--- src/rtl/muldiv_if.sv ---
// EX-stage request/result bundle for the iterative multiply/divide sequencer.
// The pipeline side is the master; muldiv_ctrl is the slave.
interface muldiv_if #(
    parameter int WIDTH = 32
);
    logic             valid;
    logic [5:0]       funct;
    logic [WIDTH-1:0] src_a;
    logic [WIDTH-1:0] src_b;
    logic             stall;
    logic             busy;
    logic             done;
    logic [WIDTH-1:0] mf_data;
    logic [WIDTH-1:0] hi;
    logic [WIDTH-1:0] lo;

    modport master (
        output valid, funct, src_a, src_b,
        input  stall, busy, done, mf_data, hi, lo
    );

    modport slave (
        input  valid, funct, src_a, src_b,
        output stall, busy, done, mf_data, hi, lo
    );
endinterface

--- src/rtl/muldiv_ctrl.sv ---
// Iterative MULTU/DIVU sequencer owning HI/LO, one datapath step per cycle.
// Define MULDIV_SIGNED_EN to add signed MULT/DIV; otherwise funct 24/26 run unsigned.
module muldiv_ctrl #(
    parameter int         WIDTH   = 32,
    parameter logic [5:0] F_MFHI  = 6'd16,
    parameter logic [5:0] F_MFLO  = 6'd18,
    parameter logic [5:0] F_MULTU = 6'd25,
    parameter logic [5:0] F_DIVU  = 6'd27
) (
    input  logic     clk,
    input  logic     rst_n,
    muldiv_if.slave  bus
);
    localparam int         CNT_W  = $clog2(WIDTH);
    localparam logic [5:0] F_MULT = 6'd24;
    localparam logic [5:0] F_DIV  = 6'd26;

    typedef enum logic [1:0] {IDLE, RUN, DONE} state_t;

    state_t           state_q, state_d;
    logic [CNT_W-1:0] count_q;
    logic             busy_q, done_q;
    logic [WIDTH-1:0] hi_q, lo_q;
    logic [WIDTH-1:0] acc_q, sh_q, opnd_q;
    logic             op_div_q;

    logic             is_mul, is_div, is_mf, is_md;
    logic             stall, accept, last;
    logic [WIDTH-1:0] a_ld, b_ld;
    logic [WIDTH:0]   mul_sum, div_shift;
    logic [WIDTH-1:0] div_diff;
    logic             div_ge;
    logic [WIDTH-1:0] acc_nx, sh_nx;
    logic [WIDTH-1:0] hi_res, lo_res;
    logic [WIDTH-1:0] mf_data;

    always_comb begin
        is_mul = (bus.funct == F_MULTU) || (bus.funct == F_MULT);
        is_div = (bus.funct == F_DIVU)  || (bus.funct == F_DIV);
        is_mf  = (bus.funct == F_MFHI)  || (bus.funct == F_MFLO);
        is_md  = is_mul || is_div;
        stall  = busy_q && bus.valid && (is_md || is_mf);
        accept = bus.valid && is_md && !stall && (state_q != RUN);
        last   = (state_q == RUN) && (count_q == CNT_W'(WIDTH - 1));
    end

    always_comb begin
        state_d = state_q;
        case (state_q)
            IDLE:    if (accept) state_d = RUN;
            RUN:     if (last) state_d = DONE;
            DONE:    state_d = accept ? RUN : IDLE;
            default: state_d = IDLE;
        endcase
    end

`ifdef MULDIV_SIGNED_EN
    logic             op_sgn;
    logic             sgn_q, neg_a_q, neg_b_q, b_zero_q;
    logic [WIDTH-1:0] raw_a_q;
    logic [2*WIDTH-1:0] prod;

    // Signed ops iterate on magnitudes; the sign is reapplied at commit.
    always_comb begin
        op_sgn = (bus.funct == F_MULT) || (bus.funct == F_DIV);
        a_ld   = (op_sgn && bus.src_a[WIDTH-1]) ? -bus.src_a : bus.src_a;
        b_ld   = (op_sgn && bus.src_b[WIDTH-1]) ? -bus.src_b : bus.src_b;
    end

    always_ff @(posedge clk) begin
        if (!rst_n) begin
            sgn_q    <= 1'b0;
            neg_a_q  <= 1'b0;
            neg_b_q  <= 1'b0;
            b_zero_q <= 1'b0;
            raw_a_q  <= '0;
        end else if (accept) begin
            sgn_q    <= op_sgn;
            neg_a_q  <= op_sgn && bus.src_a[WIDTH-1];
            neg_b_q  <= op_sgn && bus.src_b[WIDTH-1];
            b_zero_q <= (bus.src_b == '0);
            raw_a_q  <= bus.src_a;
        end
    end

    always_comb begin
        prod   = {acc_nx, sh_nx};
        hi_res = acc_nx;
        lo_res = sh_nx;
        if (sgn_q) begin
            if (!op_div_q) begin
                if (neg_a_q ^ neg_b_q) prod = -prod;
                hi_res = prod[2*WIDTH-1:WIDTH];
                lo_res = prod[WIDTH-1:0];
            end else if (b_zero_q) begin
                hi_res = raw_a_q;
                lo_res = '1;
            end else begin
                if (neg_a_q ^ neg_b_q) lo_res = -sh_nx;
                if (neg_a_q) hi_res = -acc_nx;
            end
        end
    end
`else
    assign a_ld   = bus.src_a;
    assign b_ld   = bus.src_b;
    assign hi_res = acc_nx;
    assign lo_res = sh_nx;
`endif

    // acc holds the running high product / partial remainder; sh holds the
    // multiplier bits still to consume, or the dividend shifting into quotient.
    always_comb begin
        mul_sum   = {1'b0, acc_q} + (sh_q[0] ? {1'b0, opnd_q} : '0);
        div_shift = {acc_q, sh_q[WIDTH-1]};
        div_ge    = (div_shift >= {1'b0, opnd_q});
        div_diff  = div_shift[WIDTH-1:0] - opnd_q;
        if (op_div_q) begin
            acc_nx = div_ge ? div_diff : div_shift[WIDTH-1:0];
            sh_nx  = {sh_q[WIDTH-2:0], div_ge};
        end else begin
            acc_nx = mul_sum[WIDTH:1];
            sh_nx  = {mul_sum[0], sh_q[WIDTH-1:1]};
        end
    end

    always_ff @(posedge clk) begin
        if (!rst_n) begin
            state_q  <= IDLE;
            count_q  <= '0;
            busy_q   <= 1'b0;
            done_q   <= 1'b0;
            hi_q     <= '0;
            lo_q     <= '0;
            acc_q    <= '0;
            sh_q     <= '0;
            opnd_q   <= '0;
            op_div_q <= 1'b0;
        end else begin
            state_q <= state_d;
            busy_q  <= (state_d == RUN);
            done_q  <= (state_d == DONE);
            if (accept) begin
                count_q  <= '0;
                acc_q    <= '0;
                op_div_q <= is_div;
                sh_q     <= is_div ? a_ld : b_ld;
                opnd_q   <= is_div ? b_ld : a_ld;
            end else if (state_q == RUN) begin
                count_q <= count_q + CNT_W'(1);
                acc_q   <= acc_nx;
                sh_q    <= sh_nx;
            end
            if (last) begin
                hi_q <= hi_res;
                lo_q <= lo_res;
            end
        end
    end

    always_comb begin
        mf_data = '0;
        if (bus.funct == F_MFHI)      mf_data = hi_q;
        else if (bus.funct == F_MFLO) mf_data = lo_q;
    end

    assign bus.stall   = stall;
    assign bus.busy    = busy_q;
    assign bus.done    = done_q;
    assign bus.mf_data = mf_data;
    assign bus.hi      = hi_q;
    assign bus.lo      = lo_q;
endmodule

--- src/flat_wrapper.sv ---
// flat-port wrapper written by rule: the top's interface ports become plain ports
module muldiv_ctrl_flat 
#(
    parameter int         WIDTH   = 32,
    parameter logic [5:0] F_MFHI  = 6'd16,
    parameter logic [5:0] F_MFLO  = 6'd18,
    parameter logic [5:0] F_MULTU = 6'd25,
    parameter logic [5:0] F_DIVU  = 6'd27
)
  (clk, rst_n, bus_valid, bus_funct, bus_src_a, bus_src_b, bus_stall, bus_busy, bus_done, bus_mf_data, bus_hi, bus_lo);
  muldiv_if #(.WIDTH(WIDTH)) bus_i ();
  input  logic clk;
  input  logic rst_n;
  input wire logic [$bits(bus_i.valid)-1:0] bus_valid;
  input wire logic [$bits(bus_i.funct)-1:0] bus_funct;
  input wire logic [$bits(bus_i.src_a)-1:0] bus_src_a;
  input wire logic [$bits(bus_i.src_b)-1:0] bus_src_b;
  output wire logic [$bits(bus_i.stall)-1:0] bus_stall;
  output wire logic [$bits(bus_i.busy)-1:0] bus_busy;
  output wire logic [$bits(bus_i.done)-1:0] bus_done;
  output wire logic [$bits(bus_i.mf_data)-1:0] bus_mf_data;
  output wire logic [$bits(bus_i.hi)-1:0] bus_hi;
  output wire logic [$bits(bus_i.lo)-1:0] bus_lo;
  assign bus_i.valid = bus_valid;
  assign bus_i.funct = bus_funct;
  assign bus_i.src_a = bus_src_a;
  assign bus_i.src_b = bus_src_b;
  assign bus_stall = bus_i.stall;
  assign bus_busy = bus_i.busy;
  assign bus_done = bus_i.done;
  assign bus_mf_data = bus_i.mf_data;
  assign bus_hi = bus_i.hi;
  assign bus_lo = bus_i.lo;
  muldiv_ctrl #(.WIDTH(WIDTH), .F_MFHI(F_MFHI), .F_MFLO(F_MFLO), .F_MULTU(F_MULTU), .F_DIVU(F_DIVU)) u_core (.clk(clk), .rst_n(rst_n), .bus(bus_i));
endmodule
--- config.mk ---
export PLATFORM = asap7
export DESIGN_NAME = muldiv_ctrl_flat
export DESIGN_NICKNAME = d
export VERILOG_FILES = /design/src/rtl/muldiv_if.sv /design/src/rtl/muldiv_ctrl.sv /design/src/flat_wrapper.sv
export SDC_FILE = /design/constraint.sdc
export NUM_CORES = 1
export LEC_CHECK = 0
export BUFFER_PORTS_ARGS = -buffer_cell BUFx2_ASAP7_75t_R
export CELL_PAD_IN_SITES_DETAIL_PLACEMENT = 1
export CELL_PAD_IN_SITES_GLOBAL_PLACEMENT = 1
export CORE_ASPECT_RATIO = 1.75
export CORE_MARGIN = 2
export CORE_UTILIZATION = 30
export CORNER = TC
export DETAILED_ROUTE_END_ITERATION = 6
export PLACE_DENSITY_LB_ADDON = 0.1
export SLEW_MARGIN = 15
export SYNTH_ARGS = -nofsm -noshare
export SYNTH_HDL_FRONTEND = slang
export SYNTH_SLANG_ARGS = --single-unit
--- constraint.sdc ---
# times in ps, capacitances in fF
create_clock -name clk -period 560 [get_ports clk]
set_input_delay 56 -clock clk [delete_from_list [all_inputs] [get_ports clk]]
set_output_delay 56 -clock clk [all_outputs]
set_load 10 [all_outputs]
# --- After elaboration in Yosys (flattened, before gate mapping) ---
# Cells that the tools add are included.
classes:
  add_sub_neg: 3
  magnitude_cmp: 1
  eq_ne: 12
  muxes: 14
  bitwise: 1
  reduce_logical: 15
ops:
  columns: ["cell", "count"]
  rows:
  - ["$mux 32", 10]
  - ["$eq 6x5->1 const B", 6]
  - ["$add 32x33->33", 1]
  - ["$ge 33x32->1", 1]
  - ["$sub 32x32->32", 1]
  - ["$logic_and 1x1->1", 6]
  - ["$pmux 2 s3", 1]
  - ["$add 5x1->5 const B", 1]
  - ["$eq 5x5->1 const B", 1]
  - ["$logic_or 1x1->1", 5]
  - ["$eq 2x1->1 const B", 2]
  - ["$eq 2x2->1 const B", 2]
  - ["$mux 2", 2]
  - ["$logic_not 2->1", 1]
  - ["$ne 2x1->1 const B", 1]
  - ["$reduce_bool 2->1", 1]
  - ["$reduce_or 2->1", 1]
  - ["$logic_not 1->1", 1]
  - ["$mux 1", 1]
  - ["$not 1->1", 1]
word_totals:
  reg_bits: 170
  input_bits: 73
  out_inout_bits: 99
  word_cells: 56

# --- Logic depth before layout (Yosys ltp) ---
# Gate-level depths: netlist of run 1.
logic_depth:
  ltp_word: 11
  ltp_mapped: 17
  mapped_depth_nobuf: 12

# --- Worst setup path before layout of run 1 ---
# Ideal clock, no wire load.
synth_timing:
  kind: "register to register"
  from: "reg u_core.sh_q[0]"
  to: "reg u_core.hi_q[15], in the netlist u_core.bus.hi[15]"
  t_arrival_ps: 560.0
  required_ps: 542.0
  path_slack_ps: -17.9
  path_stages_with_launch: 18
  path_buffers: 5
  period_less_slack_ps: 577.9
  cell_sequence: "DFFHQNx1 -> BUFx6f -> BUFx4f -> BUFx2 -> BUFx2 -> BUFx2 -> OR3x1 -> FAx1 -> INVx1 -> OR4x1 -> OA21x2 -> AO31x2 -> AO21x1 -> OA21x2 -> OA21x2 -> XNOR2x2 -> AO221x1 -> OA21x2"
synth_between:
  elab_chain_len: 3
synth_lines:
  columns: ["element", "line", "rtl"]
  rows:
  - ["from (decl)", "muldiv_ctrl.sv:24", "logic [WIDTH-1:0] acc_q, sh_q, opnd_q;"]
  - ["from (signal assigned)", "muldiv_ctrl.sv:147", "sh_q <= is_div ? a_ld : b_ld;"]
  - ["from (signal assigned)", "muldiv_ctrl.sv:152", "sh_q <= sh_nx;"]
  - ["$mux 32", "muldiv_ctrl.sv:114", "mul_sum = {1'b0, acc_q} + (sh_q[0] ? {1'b0, opnd_q} : '0);"]
  - ["$add 32x33->33", "muldiv_ctrl.sv:114", null]
  - ["$mux 32", "muldiv_ctrl.sv:118", "if (op_div_q) begin"]
  - ["to (signal assigned)", "muldiv_ctrl.sv:155", "hi_q <= hi_res;"]
  - ["to (decl)", "muldiv_ctrl.sv:23", "logic [WIDTH-1:0] hi_q, lo_q;"]
# No other way between the ends.
# A chain may end at the register's enable or synchronous reset.

# --- Final worst setup path of run 1 ---
layout_timing:
  from: "reg u_core.sh_q[31]"
  to: "reg u_core.hi_q[22], in the netlist u_core.bus.hi[22]"
layout_between:
  elab_chain_len: 3
  word_cells_on_any_way: 4
layout_lines:
  columns: ["element", "line", "rtl"]
  rows:
  - ["$sub 32x32->32 / $ge 33x32->1 (equally long branches)", "muldiv_ctrl.sv:117, muldiv_ctrl.sv:116", null]
  - ["$mux 32 *", "muldiv_ctrl.sv:119", "acc_nx = div_ge ? div_diff : div_shift[WIDTH-1:0];"]
  - ["$mux 32 *", "muldiv_ctrl.sv:118", null]
# Mark *: on every way between the ends. The rest lies on a longest branch, timed or not.

==> results of run 1 <==
==> routing by layer <==
metal | track usage | routed length (microns)
M7 | 0 | 0
M6 | 0 | 1
M5 | 0.01877 | 192
M4 | 0.02826 | 560
M3 | 0.2052 | 4239
M2 | 0.1929 | 3046
==> worst paths after layout <==
check | cells past startpoint | start | slack [ps] | endpoint
min reg2reg | 2 | u_core.bus.hi[25] | 68 | u_core.bus.hi[25]
min | 3 | bus_src_a[31] | 22 | u_core.opnd_q[31]
max | 12 | u_core.sh_q[31] | 50 | u_core.bus.hi[22]
max reg2reg | 12 | u_core.sh_q[31] | 50 | u_core.bus.hi[22]
==> placed cells by master, fill, tap and decap left out, types with 10 or more instances in the layout <==
| cell type | n |
|---|---|
| AND2x2 | 93 |
| AO221x1 | 21 |
| NOR3x1 | 12 |
| INVx1 | 157 |
| OA211x2 | 171 |
| DFFHQNx1 | 166 |
| NOR2x1 | 50 |
| AO211x2 | 12 |
| OAI21x1 | 30 |
| AOI21x1 | 28 |
| BUFx3 | 60 |
| XNOR2x2 | 106 |
| OR2x2 | 45 |
| MAJx2 | 31 |
| AO22x1 | 10 |
| BUFx16f | 17 |
| BUFx2 | 169 |
| OR3x1 | 105 |
| AO32x1 | 13 |
| AO21x1 | 162 |
| OR4x1 | 22 |
| OA21x2 | 184 |
| NAND2x1 | 132 |
| AO31x2 | 11 |
| AND3x1 | 125 |
| AND4x1 | 31 |
==> state kept, by name (all words and copies together) (netlist names), 5 cells and up <==
| signal | count |
|---|---|
| u_core.bus.lo | 32 |
| u_core.count_q | 5 |
| u_core.acc_q | 32 |
| u_core.bus.hi | 32 |
| u_core.opnd_q | 32 |
| u_core.sh_q | 32 |
==> layout make-up <==
type | count | area [sq um] | share of cell area
tap | 270 | 7.873 | 0.03136
multi-input combinational | 1475 | 159.9 | 0.6371
timing repair buffer | 237 | 18.97 | 0.07556
sequential | 168 | 49.05 | 0.1954
clock buffer | 23 | 7.144 | 0.02846
inverter | 160 | 7.042 | 0.02805
clock inverter | 8 | 1.021 | 0.004066
==> power by group through the flow <==
| stage | clock, uW | combinational [uW] | sequential (uW) |
|---|---|---|---|
| final | 457 | 311 | 375 |
| after global routing | 474 | 322 | 375 |
| after CTS | 464 | 311 | 375 |
| after detailed placement | 0 | 310 | 386 |
| after global placement | 0 | 309 | 386 |
| after floorplan | 0 | 265 | 381 |
==> kinds of logic (layout without fill, tap and decap cells) <==
| family | after synthesis | in the layout |
|---|---|---|
| DFF | 168 | 168 |
| adders and majority gates | 33 | 33 |
| AOI/OAI and AO/OA | 682 | 682 |
| xor gates and xnor gates | 123 | 123 |
| buffers and inverters | 343 | 428 |
| and+or+nand+nor | 637 | 637 |
==> worst min-delay path, cell delays in order <==
cell     delay, ps
BUFx2           16
AO21x1          19
OA211x2         30
==> through the flow <==
stage	power, uW	instances	hold WS (ps)	setup WS (ps)	area [sq um]
2_1_floorplan	645.9	1986	63.89	3.670	230.9
3_3_place_gp	694.9	2309	67.46	49.70	242.5
3_5_place_dp	695.6	2309	68.38	44.64	242.5
4_1_cts	1149	2340	16.19	47.49	250.7
5_1_grt	1171	2341	16.93	33.56	251.0
6_report	1143	2341	22.24	50.12	251.0
==> key figures, run 1 <==
Synthesis
  • Syn_area_per_cell: 0.1162 sq um
  • Top cells by area, synth: DFFHQNx1, OA211x2, OA21x2, XNOR2x2, AO21x1
  • Yosys warns: 1
  • Largest family of logic cells by synthesized area: compound AO/OA/AOI/OAI gates
  • Post-synthesis xor/xnor area fraction: 0.08596
  • Ys flop type: DFFHQNx1
  • Register bit count reported by yosys: 168
  • Cells after Synth: 1986
  • Leading area contributor after synthesis: DFFHQNx1
  • Adder-cell share of the synthesized area: 0.01939
  • Yosys top cell area share: 0.2122
  • Sequential fraction of the synthesis area: 0.2122
  • Async set-reset flop share out of synthesis: 0
  • Syn nets: 2061
  • Fraction of the mapped netlist area in simple logic gates: 0.2524
  • Netlist cell types: 47
  • Most common cell in the netlist: OA21x2
  • Commonest cells in the netlist: OA21x2, OA211x2, DFFHQNx1
  • Synthesized cell area: 230.8 sq um
  • Compound-Gate Fraction of Synth Area: 0.3350

Power
  • Clock power share: 0.400
  • Combinational power share: 0.272
  • Seq pwr share: 0.328
  • Sw frac: 0.3064
  • Internal power: 792.5 uW
  • Psw: 350.3 uW
  • Power per cell area: 4554 mW/mm^2
  • Leak: 0.2730 uW
  • Max VDD drop: 3.166 mV

STA
  • Worst relative slew slack: 0.3463
  • Final Max Tran Viols: 0
  • Fmax: 1.961 GHz
  • RSZ-0062 raised after global routing: false
  • Final period util: 0.9105
  • Finish-stage setup viols: 0
  • Final min period: 509.9 ps
  • Setup_tns: 0 ps
  • Actual slew at the worst max-slew pin: 209.2 ps
  • Final hold violation count: 0
  • Worst-case clock skew: about 13 ps

Run status
  • Status: complete, no violations

CTS
  • Clk buf depth: 2
  • CTS Buf Count: 17
  • Root Driver: BUFx8
  • CTS sink cnt: 168
  • Worst-skew pair later-pin latency: 87 ps
  • Post-CTS Hold Fix Bufs: 0
  • # Post-CTS Setup Buffers: 0
  • Post-CTS resize count: 0
  • # H-tree levels: 4
  • TritonCTS clock tree: done
  • CTS clock-pin slew for the worst setup and hold paths: approximately 15 ps

Floorplanning
  • Starting Density: 0.3031
  • Io pins: between 150 and 200
  • Die span in y: roughly 40 microns
  • # rows: 135
  • CORE AREA: between 700 and 800 sq um
  • Die ar.: 0.001016 sq mm
  • Overall die width: 24.97 microns

Global routing
  • Vias in the first global route: 17910
  • Overflow after GRT: 0
  • Largest net degree at the start of global routing: 100
  • First-pass GRT wire length: 11.47 mm
  • Total GRT Usage: 0.09259

Worst setup path
  • Crit path arrival time: 575 ps
  • Crit Path Max Fanout: 7
  • Slowest stage delay, CP: just under 70 ps
  • CP Capture Type: flop
  • Worst path required time: 625 ps
  • Crit-path slowest cell: DFFHQNx1
  • CP Cell Sequence: INVx1 > NOR2x1 > FAx1 > MAJx2 > OA211x2 > OR3x1 > AO221x1 > OR3x1 > AO22x1 > AO221x1 > NAND2x1 > OA211x2
  • CP Class: flop to flop
  • CP bufs+invs: 1
  • Startpoint types: flop
  • Crit path max-delay family: compound AO/OA/AOI/OAI gates

Finish
  • Antenna cells: 0
  • Area grow syn2layout: 8.741%
  • Fill cells: 4400
  • Post-layout util: 0.3295
  • Share of layout cells above drive strength 1: 0.4660
  • # nets final: roughly 2100

Placed design
  • PortBufs: roughly 170
  • DP Wirelength: about 6.1 mm
  • Routability cong.: 0.5929

Drt
  • Via count: 19210
  • Routed len/inst: 3.434 microns
  • Drt first pass iters: 4
  • Antenna viol nets, final: 0
  • Drt via density: between 8 and 9
  • DRC Markers: 0
  • Initial DRC count: 363
  • DRT Wirelength: 8.039 mm

Run
  • Max cap viols: 0

Hold path
  • Min-Delay Path Class: input port to flop
Note: power is estimated with default switching activity, not from simulation.
==> run 2: changes to the inputs <==
- CORE_UTILIZATION: 30 -> 43
==> run 2 against run 1 <==
Compared with the run above: clock skew shrank 3.8 ps; total power shrank 4.1%; via count grew 0.81%; utilization grew 14 points; critical path type unchanged; critical endpoint is now u_core.acc_q[29]; largest power group unchanged; highest routed layer is now M7.
==> key figures, run 2 (same netlist as run 1, synthesis figures left out) <==
Floorplanning
  • # rows: 112 (-17%)
  • Die ar.: 745.5 sq um (-27%)
  • Overall die width: 21.51 microns (-14%)
  • Io pins: 172 (unchanged)
  • CORE AREA: 527.4 sq um (-31%)
  • Starting Density: 0.4377 (+0.1346)
  • Die span in y: 34.65 microns (-15%)

Finish
  • Most common cell after layout, fill and taps aside: OA21x2
  • Final Non-Filler Cells: 2287 (-2.3%)
  • Area grow syn2layout: 7.466%
  • Most frequent cells in the layout: OA21x2, BUFx2, OA211x2
  • # nets final: 2126 (-0.37%)
  • Fill cells: 3634 (-17%)
  • Share of layout cells above drive strength 1: 0.4639 (-0.002071)
  • Antenna cells: 0 (unchanged)

CTS
  • CTS Buf Count: 17 (unchanged)
  • Post-CTS Hold Fix Bufs: 0 (unchanged)
  • Clk buf depth: 2 (unchanged)
  • Worst-skew pair later-pin latency: 85 ps (-2 ps)
  • CTS sink cnt: 168 (unchanged)
  • Post-CTS resize count: 0 (unchanged)
  • TritonCTS clock tree: done
  • # Post-CTS Setup Buffers: 0 (unchanged)
  • Root Driver: BUFx8
  • CTS clock-pin slew for the worst setup and hold paths: 14 ps (about the same)
  • # H-tree levels: 4 (unchanged)

Worst setup path
  • Reg2reg path depth: 12 (unchanged)
  • Crit Path Max Fanout: 81 (+74)
  • Crit path to: u_core.acc_q[29]
  • Worst setup path startpoint: u_core.sh_q[0]
  • CP Capture Type: flop
  • Critical R2R Launch: u_core.sh_q[0]
  • Crit path arrival time: 590 ps (+15 ps)
  • Startpoint types: flop
  • Worst path required time: 626 ps (about the same)
  • Flop2flop setup slack: 36 ps (-14 ps)
  • Reg2reg end: u_core.acc_q[29]
  • CP Class: flop to flop

Power
  • Power per cell area: 4420 mW/mm^2 (-2.9%)
  • Leak: 0.2704 uW (-0.95%)
  • Max VDD drop: 2.874 mV (-9.2%)

Placed design
  • DP Wirelength: 5.538 mm (-9.7%)
  • PortBufs: 171 (unchanged)
  • Cell count after placement: 2255 (-2.3%)
  • Place WS: 60.84 ps (+16.20 ps)
  • Routability cong.: 0.6095 (+2.8%)

Global routing
  • First-pass GRT wire length: 10.63 mm (-7.4%)
  • Overflow after GRT: 0 (unchanged)
  • Total GRT Usage: 0.1149 (+0.02226)
  • Largest net degree at the start of global routing: 109 (+9.0%)
  • Vias in the first global route: 18050 (+0.79%)

STA
  • Final hold violation count: 0 (unchanged)
  • Fmax: 1.908 GHz (-2.7%)
  • Final min period: 524.1 ps (+14.17 ps)
  • Finish-stage setup viols: 0 (unchanged)
  • Actual slew at the worst max-slew pin: 248.8 ps (+39.60 ps)
  • Setup_tns: 0 ps (unchanged)
  • RSZ-0062 raised after global routing: false
  • Final period util: 0.9358 (+0.02531)
  • Final setup margin: 35.95 ps (-14.17 ps)
  • Worst-case clock skew: 9.321 ps (-3.753 ps)
  • Final Max Tran Viols: 0 (unchanged)
  • Worst relative slew slack: 0.2225 (-0.1238)

Drt
  • Initial DRC count: 451 (+24%)
  • M4 wire length: 690 microns (+23%)
  • Via count: 19370 (+0.81%)
  • M3 WL: 3.851 mm (-9.2%)
  • DRC Markers: 0 (unchanged)
  • Routed len/inst: 3.212 microns (-6.5%)
  • DRT Wirelength: 7.345 mm (-8.6%)
  • M2 layer wirelength in the final routing: 2.612 mm (-14%)
  • Antenna viol nets, final: 0 (unchanged)
  • Drt first pass iters: 4 (unchanged)
  • Drt via density: 8.469 (+3.2%)

Hold path
  • Hold Path Depth: 3 (unchanged)
  • Min-Delay Path Class: input port to flop

Run
  • Max cap viols: 0 (unchanged)

Run status
  • Status: complete, no violations
[run 2: routing by layer]
layer | vias up | global-route usage | share of wire
M1 | 7165 | - | -
M2 | 11060 | 0.2328 | 0.36
M3 | 997 | 0.2537 | 0.52
M4 | 139 | 0.04058 | 0.094
M5 | 2 | 0.02564 | 0.026
M6 | 2 | 0 | 0
M7 | - | 0 | 0.00014
[run 2: cell type report]
class | count | area, sq um | area share
clock inverter | 4 | 0.3208 | 0.001293
sequential | 168 | 49.05 | 0.1977
tap | 224 | 6.532 | 0.02633
multi-input combinational | 1475 | 159.9 | 0.6447
inverter | 160 | 7.042 | 0.02839
timing repair buffer | 229 | 18.33 | 0.07388
clock buffer | 27 | 6.882 | 0.02774
[run 2: worst min path at each step]
stage,from,endpoint,slack (ps)
after floorplan,u_core.bus.hi[25],u_core.bus.hi[25],64
after global placement,u_core.bus.hi[25],u_core.bus.hi[25],66
after detailed placement,u_core.bus.hi[25],u_core.bus.hi[25],67
after CTS,bus_src_b[30],u_core.sh_q[30],21
after global routing,bus_src_b[30],u_core.sh_q[30],23
final,bus_src_b[30],u_core.sh_q[30],27
[run 2: metrics by stage]
step	utilization	power (uW)	cell area, sq um	hold WS, ps
CTS	0.4695	1097	247.6	21.12
floorplan	-	645.9	230.9	63.89
finish	0.4703	1097	248.1	27.31
global placement	0.4559	686.0	240.4	65.91
detailed placement	0.4559	688.3	240.4	66.65
global route	0.4703	1121	248.1	23.13
[run 2: report_power, final]
part / internal (uW) / switching (uW) / total, uW
logic: 143 / 163 / 305
clock network: 258 / 158 / 416
registers: 367 / 8.38 / 375
[run 2: critical path, cell delays in order (launching register included)]
cell and delay [ps]:
DFFHQNx3 77, BUFx10 42, BUFx3 66, OR3x1 39
AND4x1 31, AO21x1 27, AO21x1 20, AO21x1 27
OR3x1 34, NOR2x1 11, OR5x1 25, AO31x2 30
OA21x2 22
